`src/rtl/vga_scan_out_if.sv`:
```
// Upstream compositor link for vga_scan_out.
// Scan-out publishes coordinate and tick, compositor returns colour.
interface vga_scan_out_if;
    logic [9:0] pix_x;
    logic [9:0] pix_y;
    logic       pix_en;
    logic [7:0] pix_color;

    modport master (
        output pix_x,
        output pix_y,
        output pix_en,
        input  pix_color
    );

    modport slave (
        input  pix_x,
        input  pix_y,
        input  pix_en,
        output pix_color
    );
endinterface

```
`src/rtl/vga_scan_out.sv`:
```
// FDPaint VGA scan-out: 640x480@60 timing, pixel tick, registered pins.
// Pins lag the published coordinate by exactly one pixel tick.
module vga_scan_out #(
    parameter int CLK_DIV   = 2,
    parameter int H_VISIBLE = 640,
    parameter int H_FP      = 16,
    parameter int H_SYNC    = 96,
    parameter int H_BP      = 48,
    parameter int V_VISIBLE = 480,
    parameter int V_FP      = 10,
    parameter int V_SYNC    = 2,
    parameter int V_BP      = 33
) (
    input  logic           clk,
    input  logic           rst_n,
    vga_scan_out_if.master pix,
    output logic [2:0]     vgaRed,
    output logic [2:0]     vgaGreen,
    output logic [2:1]     vgaBlue,
    output logic           Hsync,
    output logic           Vsync,
    output logic           video_on,
    output logic           frame_start
);
    localparam int H_TOTAL = H_VISIBLE + H_FP + H_SYNC + H_BP;
    localparam int V_TOTAL = V_VISIBLE + V_FP + V_SYNC + V_BP;
    localparam int DW      = (CLK_DIV > 1) ? $clog2(CLK_DIV) : 1;

    localparam logic [DW-1:0] DIV_MAX = DW'(CLK_DIV - 1);
    localparam logic [9:0] H_MAX = 10'(H_TOTAL - 1);
    localparam logic [9:0] V_MAX = 10'(V_TOTAL - 1);
    localparam logic [9:0] H_VIS = 10'(H_VISIBLE);
    localparam logic [9:0] V_VIS = 10'(V_VISIBLE);
    localparam logic [9:0] HS_LO = 10'(H_VISIBLE + H_FP);
    localparam logic [9:0] HS_HI = 10'(H_VISIBLE + H_FP + H_SYNC - 1);
    localparam logic [9:0] VS_LO = 10'(V_VISIBLE + V_FP);
    localparam logic [9:0] VS_HI = 10'(V_VISIBLE + V_FP + V_SYNC - 1);

    logic [DW-1:0] div_q, div_d;
    logic [9:0]    h_q, h_d;
    logic [9:0]    v_q, v_d;
    logic [7:0]    rgb_q, rgb_d;
    logic          hsync_q, hsync_d;
    logic          vsync_q, vsync_d;
    logic          von_q, von_d;
    logic          fs_q, fs_d;
    logic          tick;
    logic          active;

    assign tick       = (div_q == DIV_MAX);
    assign pix.pix_en = tick;
    assign pix.pix_x  = h_q;
    assign pix.pix_y  = v_q;

    assign active = (h_q < H_VIS) && (v_q < V_VIS);

    assign vgaRed      = rgb_q[7:5];
    assign vgaGreen    = rgb_q[4:2];
    assign vgaBlue     = rgb_q[1:0];
    assign Hsync       = hsync_q;
    assign Vsync       = vsync_q;
    assign video_on    = von_q;
    assign frame_start = fs_q;

    // Clock divider producing the one-clk pixel tick.
    always_comb begin
        div_d = div_q;
        if (div_q == DIV_MAX) begin
            div_d = '0;
        end else begin
            div_d = div_q + DW'(1);
        end
    end

    // Raster counters and frame-origin detect, advanced on the tick.
    always_comb begin
        h_d  = h_q;
        v_d  = v_q;
        fs_d = 1'b0;
        if (tick) begin
            if (h_q == H_MAX) begin
                h_d = '0;
                if (v_q == V_MAX) begin
                    v_d  = '0;
                    fs_d = 1'b1;
                end else begin
                    v_d = v_q + 10'd1;
                end
            end else begin
                h_d = h_q + 10'd1;
            end
        end
    end

    // Pin stage: colour, syncs and active flag from pre-advance h/v.
    always_comb begin
        rgb_d   = rgb_q;
        hsync_d = hsync_q;
        vsync_d = vsync_q;
        von_d   = von_q;
        if (tick) begin
            rgb_d   = active ? pix.pix_color : 8'h00;
            hsync_d = ~((h_q >= HS_LO) && (h_q <= HS_HI));
            vsync_d = ~((v_q >= VS_LO) && (v_q <= VS_HI));
            von_d   = active;
        end
    end

    // State registers; syncs idle high.
    always_ff @(posedge clk or negedge rst_n) begin
        if (!rst_n) begin
            div_q   <= '0;
            h_q     <= '0;
            v_q     <= '0;
            rgb_q   <= '0;
            hsync_q <= 1'b1;
            vsync_q <= 1'b1;
            von_q   <= 1'b0;
            fs_q    <= 1'b0;
        end else begin
            div_q   <= div_d;
            h_q     <= h_d;
            v_q     <= v_d;
            rgb_q   <= rgb_d;
            hsync_q <= hsync_d;
            vsync_q <= vsync_d;
            von_q   <= von_d;
            fs_q    <= fs_d;
        end
    end
endmodule

```
`src/flat_wrapper.sv`:
```
// flat-port wrapper written by rule: the top's interface ports become plain ports
module vga_scan_out_flat 
#(
    parameter int CLK_DIV   = 2,
    parameter int H_VISIBLE = 640,
    parameter int H_FP      = 16,
    parameter int H_SYNC    = 96,
    parameter int H_BP      = 48,
    parameter int V_VISIBLE = 480,
    parameter int V_FP      = 10,
    parameter int V_SYNC    = 2,
    parameter int V_BP      = 33
)
  (clk, rst_n, vgaRed, vgaGreen, vgaBlue, Hsync, Vsync, video_on, frame_start, pix_pix_x, pix_pix_y, pix_pix_en, pix_pix_color);
  vga_scan_out_if pix_i ();
  input  logic clk;
  input  logic rst_n;
  output logic [2:0] vgaRed;
  output logic [2:0] vgaGreen;
  output logic [2:1] vgaBlue;
  output logic Hsync;
  output logic Vsync;
  output logic video_on;
  output logic frame_start;
  output wire logic [$bits(pix_i.pix_x)-1:0] pix_pix_x;
  output wire logic [$bits(pix_i.pix_y)-1:0] pix_pix_y;
  output wire logic [$bits(pix_i.pix_en)-1:0] pix_pix_en;
  input wire logic [$bits(pix_i.pix_color)-1:0] pix_pix_color;
  assign pix_pix_x = pix_i.pix_x;
  assign pix_pix_y = pix_i.pix_y;
  assign pix_pix_en = pix_i.pix_en;
  assign pix_i.pix_color = pix_pix_color;
  vga_scan_out #(.CLK_DIV(CLK_DIV), .H_VISIBLE(H_VISIBLE), .H_FP(H_FP), .H_SYNC(H_SYNC), .H_BP(H_BP), .V_VISIBLE(V_VISIBLE), .V_FP(V_FP), .V_SYNC(V_SYNC), .V_BP(V_BP)) u_core (.clk(clk), .rst_n(rst_n), .pix(pix_i), .vgaRed(vgaRed), .vgaGreen(vgaGreen), .vgaBlue(vgaBlue), .Hsync(Hsync), .Vsync(Vsync), .video_on(video_on), .frame_start(frame_start));
endmodule
```
`config.mk`:
```
export PLATFORM = ihp-sg13g2
export DESIGN_NAME = vga_scan_out_flat
export DESIGN_NICKNAME = d
export VERILOG_FILES = /design/src/rtl/vga_scan_out_if.sv /design/src/rtl/vga_scan_out.sv /design/src/flat_wrapper.sv
export SDC_FILE = /design/constraint.sdc
export NUM_CORES = 1
export LEC_CHECK = 0
export BUFFER_PORTS_ARGS = -buffer_cell sg13g2_buf_2
export CORE_UTILIZATION = 50
export CTS_CLUSTER_SIZE = 4
export DETAILED_ROUTE_END_ITERATION = 6
export PLACE_DENSITY = 0.89
export SYNTH_ARGS = -nofsm -noshare
export SYNTH_HDL_FRONTEND = slang
export SYNTH_SLANG_ARGS = --single-unit
```
`constraint.sdc`:
```
create_clock -name clk -period 1.5 [get_ports clk]
set_input_delay 0.075 -clock clk [delete_from_list [all_inputs] [get_ports clk]]
set_output_delay 0.075 -clock clk [all_outputs]
set_load 0.01 [all_outputs]
```
`ihp-sg13g2_excerpts/config.mk`:
```
# Some lines of ihp-sg13g2/config.mk
# A value set with ?= is a default, which the design's own settings replace.
export DONT_USE_CELLS += \
sg13g2_lgcp_1 \
sg13g2_sighold \
sg13g2_slgcp_1 \
sg13g2_dfrbp_2
export CORE_MARGIN ?= 17.5
export PLACE_DENSITY ?= 0.65
export MIN_ROUTING_LAYER    ?= Metal2
export MAX_ROUTING_LAYER    ?= Metal5
```
`ihp-sg13g2_excerpts/tech.lef`:
```
# Some lines of ihp-sg13g2/lef/sg13g2_tech.lef
LAYER Metal2
  TYPE ROUTING ;
  DIRECTION VERTICAL ;
  PITCH 0.48 ;
  WIDTH 0.20 ;
END Metal2
LAYER Metal3
  TYPE ROUTING ;
  DIRECTION HORIZONTAL ;
  PITCH 0.42 ;
  WIDTH 0.20 ;
END Metal3
LAYER Metal4
  TYPE ROUTING ;
  DIRECTION VERTICAL ;
  PITCH 0.48 ;
  WIDTH 0.20 ;
END Metal4
LAYER Metal5
  TYPE ROUTING ;
  DIRECTION HORIZONTAL ;
  PITCH 0.42 ;
  WIDTH 0.20 ;
END Metal5
# Some lines of ihp-sg13g2/lef/sg13g2_stdcell.lef
SITE CoreSite
  CLASS CORE ;
  SIZE 0.48 BY 3.78 ;
END CoreSite
```
`ihp-sg13g2_excerpts/setRC.tcl`:
```
# Some lines of ihp-sg13g2/setRC.tcl
# kohm/um and pF/um, for estimates until the routed wires are extracted.
set_layer_rc -layer Metal2 -resistance 2.53519E-03 -capacitance 1.69121E-04
set_layer_rc -layer Metal3 -resistance 1.54329E-03 -capacitance 1.82832E-04
set_layer_rc -layer Metal4 -resistance 6.31424E-04 -capacitance 1.66454E-04
set_layer_rc -layer Metal5 -resistance 6.84051E-04 -capacitance 8.57431E-05
set_wire_rc -signal -resistance 2.07259E-03 -capacitance 1.73072E-04
set_wire_rc -clock -resistance 2.48603E-03 -capacitance 1.44812E-04
```
`ihp-sg13g2_excerpts/cells.lib`:
```
/* An excerpt, not the whole library; the values are those that the flow read. Cells: for some kinds
   of gate, the type with the most total area after synthesis of run 1. Some cells of the worst
   setup path after synthesis of run 1 are included. Some of that path's arcs have their delay
   table, with only the index points near the path's slews and loads. Where several tables fit an
   arc's edges, the slowest sets its delay; tables that set no delay on this path are left out.
   Everything else is left out. */
/* ihp-sg13g2/lib/sg13g2_stdcell_typ_1p20V_25C.lib */
library (sg13g2_stdcell_typ_1p20V_25C) {
  delay_model : table_lookup;
  capacitive_load_unit (1,pf);
  leakage_power_unit : "1pW";
  time_unit : "1ns";
  voltage_unit : "1V";
  nom_temperature : 25;
  nom_voltage : 1.2;
  operating_conditions (sg13g2_stdcell_typ_1p20V_25C) {
    process : 1;
    temperature : 25;
    voltage : 1.2;
  }
  lu_table_template (TIMING_DELAY_7x7ds1) {
    variable_1 : input_net_transition;
    variable_2 : total_output_net_capacitance;
  }
  cell (sg13g2_a21o_1) {
    area : 12.7008;
    cell_leakage_power : 158.296;
    pin (X) {
      direction : "output";
      function : "((A1*A2)+B1)";
    }
    pin (A1) {
      direction : "input";
      capacitance : 0.00271758;
      rise_capacitance : 0.00270998;
      fall_capacitance : 0.00272519;
    }
    pin (A2) {
      direction : "input";
      capacitance : 0.00280734;
      rise_capacitance : 0.00285139;
      fall_capacitance : 0.00276328;
    }
    pin (B1) {
      direction : "input";
      capacitance : 0.00263163;
      rise_capacitance : 0.00269596;
      fall_capacitance : 0.00256731;
    }
  }
  cell (sg13g2_buf_4) {
    area : 14.5152;
    pin (X) {
      direction : "output";
      function : "A";
      timing () {
        related_pin : "A";
        timing_sense : positive_unate;
        timing_type : combinational;
        cell_fall (TIMING_DELAY_7x7ds1) {
          index_1 ("0.0186, 0.0966");
          index_2 ("0.001, 0.0936");
          values ( \
            "0.0624446, 0.126646", \
            "0.0998451, 0.165055" \
          );
        }
      }
    }
    pin (A) {
      direction : "input";
      capacitance : 0.00370215;
      rise_capacitance : 0.0038592;
      fall_capacitance : 0.00354511;
    }
  }
  cell (sg13g2_dfrbpq_1) {
    area : 48.9888;
    cell_leakage_power : 510.516;
    pin (Q) {
      direction : "output";
      function : "IQ";
      timing () {
        related_pin : "CLK";
        timing_sense : non_unate;
        timing_type : rising_edge;
        cell_rise (TIMING_DELAY_7x7ds1) {
          index_1 ("0.0186, 0.0966, 0.174");
          index_2 ("0.0234, 0.039");
          values ( \
            "0.221556, 0.264872", \
            "0.259702, 0.303134", \
            "0.28525, 0.328671" \
          );
        }
      }
    }
    pin (CLK) {
      direction : "input";
      capacitance : 0.00276968;
      rise_capacitance : 0.00296935;
      fall_capacitance : 0.00253673;
    }
    pin (D) {
      direction : "input";
      capacitance : 0.00141962;
      rise_capacitance : 0.00140953;
      fall_capacitance : 0.00142972;
    }
    pin (RESET_B) {
      direction : "input";
      capacitance : 0.00508666;
      rise_capacitance : 0.00509659;
      fall_capacitance : 0.00507838;
    }
    ff (IQ,IQN) {
      clear : "RESET_B'";
      clocked_on : "CLK";
      next_state : "D";
    }
  }
  cell (sg13g2_nand4_1) {
    area : 10.8864;
    pin (Y) {
      direction : "output";
      function : "!(A*B*C*D)";
      timing () {
        related_pin : "C";
        timing_sense : negative_unate;
        timing_type : combinational;
        cell_fall (TIMING_DELAY_7x7ds1) {
          index_1 ("0.0966, 0.174, 0.3294");
          index_2 ("0.001, 0.0234, 0.039");
          values ( \
            "0.10484, 0.287102, 0.410026", \
            "0.122763, 0.31317, 0.436788", \
            "0.149237, 0.359991, 0.487556" \
          );
        }
      }
      timing () {
        related_pin : "D";
        timing_sense : negative_unate;
        timing_type : combinational;
        cell_fall (TIMING_DELAY_7x7ds1) {
          index_1 ("0.0186, 0.0966, 0.174");
          index_2 ("0.001, 0.0234, 0.039");
          values ( \
            "0.0829563, 0.26089, 0.383439", \
            "0.108794, 0.289985, 0.412895", \
            "0.1265, 0.313436, 0.436884" \
          );
        }
      }
    }
    pin (A) {
      direction : "input";
      capacitance : 0.00287103;
      rise_capacitance : 0.00290247;
      fall_capacitance : 0.00283958;
    }
    pin (B) {
      direction : "input";
      capacitance : 0.00301034;
      rise_capacitance : 0.00310698;
      fall_capacitance : 0.00291369;
    }
    pin (C) {
      direction : "input";
      capacitance : 0.00302907;
      rise_capacitance : 0.00313842;
      fall_capacitance : 0.00291972;
    }
    pin (D) {
      direction : "input";
      capacitance : 0.00299934;
      rise_capacitance : 0.00312127;
      fall_capacitance : 0.00287742;
    }
  }
  cell (sg13g2_nor4_2) {
    area : 21.7728;
    pin (Y) {
      direction : "output";
      function : "!(A+B+C+D)";
      timing () {
        related_pin : "A";
        timing_sense : negative_unate;
        timing_type : combinational;
        cell_rise (TIMING_DELAY_7x7ds1) {
          index_1 ("0.0186, 0.0966, 0.174");
          index_2 ("0.001, 0.0468");
          values ( \
            "0.111204, 0.386114", \
            "0.13666, 0.41212", \
            "0.153314, 0.431654" \
          );
        }
      }
    }
    pin (A) {
      direction : "input";
      capacitance : 0.00575888;
      rise_capacitance : 0.00569235;
      fall_capacitance : 0.0058254;
    }
    pin (B) {
      direction : "input";
      capacitance : 0.00571716;
      rise_capacitance : 0.00569981;
      fall_capacitance : 0.0057345;
    }
    pin (C) {
      direction : "input";
      capacitance : 0.00567206;
      rise_capacitance : 0.00570015;
      fall_capacitance : 0.00564397;
    }
    pin (D) {
      direction : "input";
      capacitance : 0.00553397;
      rise_capacitance : 0.00571868;
      fall_capacitance : 0.00534926;
    }
  }
  cell (sg13g2_xnor2_1) {
    area : 14.5152;
    cell_leakage_power : 194.767;
    pin (Y) {
      direction : "output";
      function : "!(A^B)";
      timing () {
        related_pin : "B";
        timing_sense : positive_unate;
        timing_type : combinational;
        when : "A";
        cell_fall (TIMING_DELAY_7x7ds1) {
          index_1 ("0.0186, 0.0966, 0.174, 0.3294");
          index_2 ("0.001, 0.0234");
          values ( \
            "0.0719399, 0.16319", \
            "0.103958, 0.197621", \
            "0.124748, 0.219568", \
            "0.154555, 0.252014" \
          );
        }
      }
    }
    pin (A) {
      direction : "input";
      capacitance : 0.00562179;
      rise_capacitance : 0.00565498;
      fall_capacitance : 0.0055886;
    }
    pin (B) {
      direction : "input";
      capacitance : 0.00508831;
      rise_capacitance : 0.00510961;
      fall_capacitance : 0.00506701;
    }
  }
}
```
Yosys cells after proc, flatten, opt, wreduce, memory -nomap -nowiden --
Cells that the tools add are included. W data, S select, Z words.
Operators by class: bitwise gates (word level) 2, multiplexer cells 7, $add $sub $neg 3, reduce and logical (&&, ||, !) cells 4, div/mod/pow operators 0, equal/unequal tests 2, multipliers 0, shifts and indexed selects 0, $lt $le $gt $ge 6
Operator list (count):
- $add A10 B1 Y10 const B | 2
- $eq A10 B10 Y1 const B | 2
- $mux W10 | 2
- $ge A10 B10 Y1 const B | 1
- $ge A10 B9 Y1 const B | 1
- $le A10 B10 Y1 const B | 1
- $le A10 B9 Y1 const B | 1
- $lt A10 B10 Y1 const B | 1
- $lt A10 B9 Y1 const B | 1
- $mux W8 | 1
- $mux W1 | 4
- $logic_and A1 B1 Y1 | 3
- $not A1 Y1 | 2
- $reduce_and A2 Y1 | 1
- $add A1 B1 Y1 const B | 1
Word-level totals: memories 0, logic and storage cells 32, RAM bits 0, register bits after elaboration 33, latch bits 0, ROM bits 0, input bits 10, output and inout port bits 33

Depth between registers and ports, before layout --
Gate-level depths: netlist of run 1.
word-level depth 4, depth in mapped cells 5

Worst setup path before layout of run 1 --
OpenSTA, ideal clock, no wires.
kind reg-to-reg, start point register u_core.div_q (netlist: u_core.pix.pix_en), end point register u_core.v_q[6] (netlist: u_core.pix.pix_y[6]), data required time 1.376 ns, data arrival time 1.034 ns, path slack 0.342 ns, cell stages (with the launch flop) 6, cells stage by stage dfrbpq_1 > nand4_1 > buf_4 > nor4_2 > nand4_1 > xnor2_1
Between the ends: cells in the longest elaborated chain, start to end 1
Ends and longest elaborated chain:
- from (decl) | line vga_scan_out.sv:39 | logic [DW-1:0] div_q, div_d;
- from (signal assigned) | line vga_scan_out.sv:121 | div_q <= div_d;
- $reduce_and A2 Y1 (no source line)
- to (signal assigned) | line vga_scan_out.sv:123 | v_q <= v_d;
- to (decl) | line vga_scan_out.sv:41 | logic [9:0] v_q, v_d;
Every way passes these cells. A chain may end at the register's enable or synchronous reset.

Worst setup path in the final report of run 1 --
start point register u_core.h_q[0] (netlist: u_core.pix.pix_x[0]), end point register u_core.v_q[8] (netlist: u_core.pix.pix_y[8])
Between the ends: cells in the longest elaborated chain, start to end 2
Ends and longest elaborated chain:
- from (decl) | line vga_scan_out.sv:40 | logic [9:0] h_q, h_d;
- from (signal assigned) | line vga_scan_out.sv:113 | h_q <= '0;
- from (signal assigned) | line vga_scan_out.sv:122 | h_q <= h_d;
- $eq A10 B10 Y1 | line vga_scan_out.sv:81 | if (h_q == H_MAX) begin
- $reduce_and A2 Y1 (no source line)
Every way passes these cells.

The excerpt's cells in the synthesized netlist of run 1 --
Instances and area:
- dfrbpq_1 | count 33, total area 1616.6 um^2
- xnor2_1 | count 10, total area 145.2 um^2
- a21o_1 | count 10, total area 127.0 um^2
- nand4_1 | count 10, total area 108.9 um^2
- nor4_2 | count 1, total area 21.8 um^2
- buf_4 | count 1, total area 14.5 um^2
- other types (19) | count 86, total area 774.7 um^2
- all cells | count 151, total area 2808.7 um^2

Slew, load and delay along the worst setup path after synthesis of run 1 --
OpenSTA, ideal clock, no wires.
Start of the path: kind reg-to-reg, launch clock arrival 0.0000 ns
Arc by arc:
- dfrbpq_1 | pins CLK to Q, transitions rise to rise, input transition 0.0000 ns, fanout 8, load 0.0306 pF, arc delay 0.2325 ns, output arrival 0.2325 ns
- nand4_1 | pins D to Y, transitions rise to fall, input transition 0.1321 ns, fanout 1, load 0.0036 pF, arc delay 0.1378 ns, output arrival 0.3703 ns
- buf_4 | pins A to X, transitions fall to fall, input transition 0.0878 ns, fanout 7, load 0.0243 pF, arc delay 0.1120 ns, output arrival 0.4823 ns
- nor4_2 | pins A to Y, transitions fall to rise, input transition 0.0354 ns, fanout 8, load 0.0253 pF, arc delay 0.2626 ns, output arrival 0.7450 ns
- nand4_1 | pins C to Y, transitions rise to fall, input transition 0.2791 ns, fanout 1, load 0.0051 pF, arc delay 0.1777 ns, output arrival 0.9227 ns
- xnor2_1 | pins B to Y, transitions fall to fall, input transition 0.1162 ns, fanout 1, load 0.0014 pF, arc delay 0.1110 ns, output arrival 1.0337 ns
At the end point: data arrival time 1.0337 ns, data required time 1.3756 ns, path slack 0.3419 ns

==> results of run 1 <==
-- layer usage --
layer / vias to the layer above / global-route usage, % / share of wire (%)
Metal2: 571 / 15.6 / 54
Metal5: - / 0 / 0.18
Metal1: 683 / - / -
Metal3: 35 / 8.93 / 43
Metal4: 5 / 0 / 2.7
-- flip-flops by register name (all words and copies together), names as in the netlist --
name                count
u_core.pix.pix_en       1
u_core.pix.pix_x       10
u_core.video_on         1
u_core.rgb_q            8
u_core.pix.pix_y       10
u_core.frame_start      1
u_core.Vsync            1
u_core.Hsync            1
-- worst max-delay path by stage --
stage                             start             endpoint  slack [ns]  cells after the start
global route        u_core.pix.pix_x[0]  u_core.pix.pix_y[4]        0.07                      5
finish              u_core.pix.pix_x[0]  u_core.pix.pix_y[8]        0.18                      4
global placement    u_core.pix.pix_x[0]  u_core.pix.pix_y[8]        0.24                      4
floorplan             u_core.pix.pix_en  u_core.pix.pix_y[6]        0.34                      5
CTS                 u_core.pix.pix_x[0]  u_core.pix.pix_y[8]        0.19                      4
detailed placement  u_core.pix.pix_x[0]  u_core.pix.pix_y[8]        0.19                      4
-- critical path, cell delays in order (launching register included) --
cell and delay [ns]:
dfrbpq_1 0.23, nand4_1 0.26, nor4_2 0.39, nand4_1 0.21
xnor2_1 0.12
-- cell families after synthesis --
| family | Yosys count |
|---|---|
| compound gates | 22 |
| flops | 33 |
| simple gates | 70 |
| buf+inv | 13 |
| xor+xnor | 13 |
-- layout by cell type (no fill, tap or decap) --
master	count
nor4_1	5
buf_2	43
nor3_1	5
nand2_1	7
nor3_2	1
nor4_2	1
nand3b_1	1
a21oi_1	5
xor2_1	3
nor2_1	7
nand2b_1	2
o21ai_1	7
inv_1	15
buf_1	10
a21o_1	10
and3_1	1
nand3_1	9
buf_4	9
nor2b_1	10
and2_1	4
nand4_1	10
dfrbpq_1	33
or2_1	4
xnor2_1	10
or4_1	1
and4_1	2
-- Yosys cell counts, types with 5 or more instances --
master	instances	area share, %
a21o_1	10	4.5
a21oi_1	5	1.6
dfrbpq_1	33	58
inv_1	8	1.6
nand2_1	7	1.8
nand3_1	9	2.9
nand4_1	10	3.9
nor2_1	7	1.8
nor2b_1	10	3.2
nor3_1	5	1.6
nor4_1	5	1.9
o21ai_1	7	2.3
xnor2_1	10	5.2
-- cell type report --
| type | instances | area, um2 |
|---|---|---|
| flip-flops and latches | 33 | 1620 |
| clock inverters | 7 | 38.1 |
| multi-input cells | 105 | 1100 |
| inverters | 8 | 43.5 |
| fillers | 265 | 1950 |
| repair buffers | 53 | 463 |
| clock buffers | 9 | 131 |
-- per-stage QoR --
step	hold slack, ns	setup WS, ns
floorplan	0.172	0.342
global placement	0.263	0.241
detailed placement	0.269	0.189
CTS	0.0435	0.185
global route	0.0299	0.0699
finish	0.0469	0.181
-- where the power goes --
group | switching (mW) | total (mW) | internal, mW
Sequential | 0.00266 | 1.18 | 1.18
Combinational | 0.0190 | 0.0403 | 0.0212
Clock | 0.214 | 0.447 | 0.234
==> flow_summary.yaml, run 1 <==
run_status:
  status: "complete, no violations"
detailed_routing:
  drc: 0
  vias: 1294
  wl_per_cell_um: 23.7
  drt-initial-drc-count: 84
  drt-total-wl_um: 5090
  viasPerCell: 6.02
  metal2Wirelength_um: 2740
  first_pass_iters: 4
  routed-wl-metal4_um: 137
  ant_nets: 0
  dr_wl_metal3_um: 2210
clocking:
  clockBufferDepth: 2
  cts-htree-levels: 3
  cts_sinks: 33
  clock-root-buffer: "buf_4"
  clk_latency_ns: 0.22
  numCtsBuffers: 9
  hold_buffers: 0
  post_cts_resized: 0
  clkTransAtPathRegs_ns: 0.04
  cts_setup_buffers: 0
  cts_tree: "built"
place:
  dp_hpwl_um: 3950
  gp_congestion: 0.492
  dp.cells: 199
  port_buffers: 42
  placed_area_um2: 3230
die:
  fp.dieW_um: 110
  nWellTaps: 0
  rows: 19
  ios: 43
  core_area_um2: 5340
  die_h_um: 110
  start_util_pct: 52.6
  die_area_um2: 12100
power_and_ir_drop:
  leakage_nw: 142
  powerDensity_nw_per_um2: 491
  ir_drop_mv: 2.83
  power_mw: 1.67
synthesis:
  yosysWarningCount: 1
  syn_area_um2: 2810
  synthCells: 151
  muxShareOfSynthArea_pct: 0
  synthXorXnorAreaFrac_pct: 6.72
  synthFlopType: "dfrbpq_1"
  yosys.area_share.simple_pct: 24.2
  syn_avg_cell_area_um2: 18.6
  synth_comb_area_leader: "simple AND/OR/NAND/NOR gates"
  synth_compound_area_share_pct: 8.40
  synth.distinct_cells: 25
  synth.yosys.seq_area_share_pct: 57.6
  ys_seq_elements: 33
  synth_nets: 161
cells_and_area:
  area_growth_pct: 20.9
  finish.instance_area_um2: 3400
  layout-drive-gt1-share_pct: 25.1
  fin_nets: 220
  final_util_pct: 63.6
  diodes: 0
  final_cells: 215
setup_path:
  critPathCaptureType: "flip-flop"
  r2r_slack_ns: 0.18
  critPathArrivalTime_ns: 1.42
  ff2ff_path_depth: 4
  required_ns: 1.60
  cp-start-kind: "flip-flop"
  reg2reg_from: "u_core.pix.pix_x[0]"
  rr_endpoint: "u_core.pix.pix_y[8]"
  worstPathMaxFanout: 8
  critPathKind: "flip-flop to flip-flop"
global_routing:
  grt-ovfl-total: 0
  grt_pass1_wl_um: 7940
  grt_use_total_pct: 5.91
  grt_antenna_before_repair: 0
  grt_max_degree: 9
  grt_pass1_vias: 1265
timing:
  skew_ns: 0.00560
  setup_viol: 0
  fmax_mhz: 758
  relSlewSlack_pct: 85.1
  period_share_pct: 88.0
  finalSetupTns_ns: 0
  drv_fanout: 0
  fin_crit_ns: 1.32
  drv_slew: 0
  hold_violations: 0
  worst_pin_slew_ns: 0.375
  rsz0062_at_grt: "false"
worst_hold_path:
  hold-path-endpoint: "u_core.rgb_q[1]"
  timing.hold.worst.start: "pix_pix_color[1]"
  whs_path_depth: 2
  hp-class: "input pin to flip-flop"
flow_run:
  drv_cap: 0
(Power assumes the default switching activity.)
==> run 2, diff against run 1 <==
--- a/config.mk
+++ b/config.mk
@@ -8,3 +8,5 @@
 export BUFFER_PORTS_ARGS = -buffer_cell sg13g2_buf_2
-export CORE_UTILIZATION = 50
+export CELL_PAD_IN_SITES_DETAIL_PLACEMENT = 0
+export CELL_PAD_IN_SITES_GLOBAL_PLACEMENT = 1
+export CORE_UTILIZATION = 38
 export CTS_CLUSTER_SIZE = 4
==> constraint.sdc (replaced) <==
create_clock -name clk -period 1.2 [get_ports clk]
set_input_delay 0.12 -clock clk [delete_from_list [all_inputs] [get_ports clk]]
set_output_delay 0.12 -clock clk [all_outputs]
set_load 0.01 [all_outputs]
==> run 2 against run 1 <==
Effect of this change:
- utilization down 14 points
- setup slack got worse by 0.16 ns
- via count increased by 0.85%
- sequential power rose by 25%
- combinational power increased by 28%
- maximum frequency up 12%
- sequential share of layout area decreased by 1.7 points
- register-to-register slack worse by 0.16 ns
- first-iteration DRC count is 18% lower
==> flow_summary.yaml, run 2 (synthesis gave the netlist of run 1 again) <==
place:
  placed_area_um2: 3310
  pre_cts_ws_ns: -0.00785
  dp.cells: 210
  gp_congestion: 0.466
  dp_hpwl_um: 4110
  port_buffers: 42
power_and_ir_drop:
  switching_share_pct: 14.3
  combPwrFrac_pct: 2.5
  powerDensity_nw_per_um2: 591
  seq_power_share_pct: 70.6
  clockPowerShare_pct: 27.0
  p_int_mw: 1.79
  leakage_nw: 239
  ir_drop_mv: 3.92
  p_switching_uw: 300
clocking:
  numCtsBuffers: 9
  clk_latency_ns: 0.21
  clkTransAtPathRegs_ns: 0.04
  clockBufferDepth: 2
  cts-htree-levels: 3
  cts_tree: "built"
  clock-root-buffer: "buf_4"
  cts_sinks: 33
die:
  core_area_um2: 7110
  rows: 22
  ios: 43
  die_h_um: 121
  die_area_um2: 14600
  fp.dieW_um: 121
  start_util_pct: 39.5
  nWellTaps: 0
cells_and_area:
  diodes: 0
  final_util_pct: 49.8
  fin_nets: 236
  final_cells: 231
  layout_commonest_cell: "buf_2"
  layout-drive-gt1-share_pct: 25.1
  area_growth_pct: 25.9
  finish.instance_area_um2: 3540
  mostFrequentLayoutCells: "buf_2 (42), dfrbpq_1 (30), buf_1 (26)"
flow_run:
  drv_cap: 0
timing:
  setup_viol: 0
  skew_ns: 0.00371
  hold_violations: 0
  drv_fanout: 0
  fin_crit_ns: 1.18
  fmax_mhz: 850
  worst_pin_slew_ns: 0.237
  whs_ns: 0.0906
  rsz0062_at_grt: "true"
  worst_slack_ns: 0.0240
  relSlewSlack_pct: 90.5
  period_share_pct: 98.0
  drv_slew: 0
global_routing:
  grt_use_total_pct: 5.46
  grt_antenna_before_repair: 0
  grt_pass1_vias: 1350
  grt_pass1_wl_um: 8760
  grt_max_degree: 9
  grt-ovfl-total: 0
detailed_routing:
  ant_nets: 0
  drc: 0
  viasPerCell: 5.65
  dr_wl_metal3_um: 2460
  metal2Wirelength_um: 2980
  vias: 1305
  drt-total-wl_um: 5500
  first_pass_iters: 4
  wl_per_cell_um: 23.8
  drt-initial-drc-count: 69
  routed-wl-metal4_um: 51
worst_hold_path:
  timing.hold.worst.start: "pix_pix_color[7]"
  whs_path_depth: 2
  hp-class: "input pin to flip-flop"
setup_path:
  critPathKind: "flip-flop to flip-flop"
  ff2ff_path_depth: 6
  slowest_delay_ns: 0.19
  reg2reg_from: "u_core.pix.pix_en"
  cp_cell_sequence: "nand4_1 -> buf_1 -> nor4_2 -> buf_8 -> nand4_1 -> xnor2_1"
  worstPathMaxFanout: 7
  cp_num_cells: 6
  crit_path_frequent_cell: "nand4_1"
  required_ns: 1.30
  critPathArrivalTime_ns: 1.27
  cp-start-kind: "flip-flop"
  cp_slowest_cell: "dfrbpq_2"
  path_buf_inv: 2
  crit_path_start: "u_core.pix.pix_en"
  critPathCaptureType: "flip-flop"
  crit_family: "simple AND/OR/NAND/NOR gates"
run_status:
  status: "complete, no violations"
run 2: cell count changes in the layout (fill, tap and decap cells not counted):
cell / previous run / this run
buf_1: 10 / 26
buf_8: 0 / 1
buf_2: 43 / 42
nor2_1: 7 / 6
dfrbpq_2: 0 / 3
dfrbpq_1: 33 / 30
nor2_2: 0 / 1
run 2: repair_timing:
item / CTS / global route
pin swaps: 1 / 3
setup buffers: 0 / 5
hold buffers: 0 / 0
resized for setup: 1 / 3
setup endpoints to repair: 3 / 12
run 2: power groups by stage:
stage / Sequential [mW] / Clock [mW] / Combinational (mW)
final: 1.48 / 0.564 / 0.0517
after global routing: 1.48 / 0.621 / 0.0564
after CTS: 1.47 / 0.577 / 0.0527
after detailed placement: 1.49 / 0 / 0.0526
after global placement: 1.49 / 0 / 0.0521
after floorplan: 1.49 / 0 / 0.0111
run 2: path summary, 6_finish.rpt:
path	endpoint	slack, ns
max reg2reg	u_core.pix.pix_y[6]	0.02
min reg2reg	u_core.Hsync	0.29
max in group asynchronous	u_core.pix.pix_x[6]	0.75
min	u_core.rgb_q[7]	0.09
max	u_core.pix.pix_y[6]	0.02
min in group asynchronous	u_core.Vsync	0.15
run 2: metrics by stage:
step                power, mW  setup TNS (ns)
detailed placement       1.54        -0.00785
finish                   2.09               0
global placement         1.54               0
global route             2.15          -0.179
floorplan                1.50               0
CTS                      2.10               0
run 2: area by class of cell:
cell class / instances / area, um2
inverters: 8 / 43.5
multi-input cells: 105 / 1110
clock buffers: 9 / 131
repair buffers: 69 / 593
flip-flops and latches: 33 / 1620
clock inverters: 7 / 38.1
fillers: 426 / 3570
run 2: routing by layer:
| layer | global-route usage, % | vias up | part of all wire (%) |
|---|---|---|---|
| Metal5 | 0 | - | 0.073 |
| Metal4 | 0 | 2 | 0.93 |
| Metal3 | 8.44 | 12 | 45 |
| Metal2 | 14.0 | 579 | 54 |
| Metal1 | - | 712 | - |
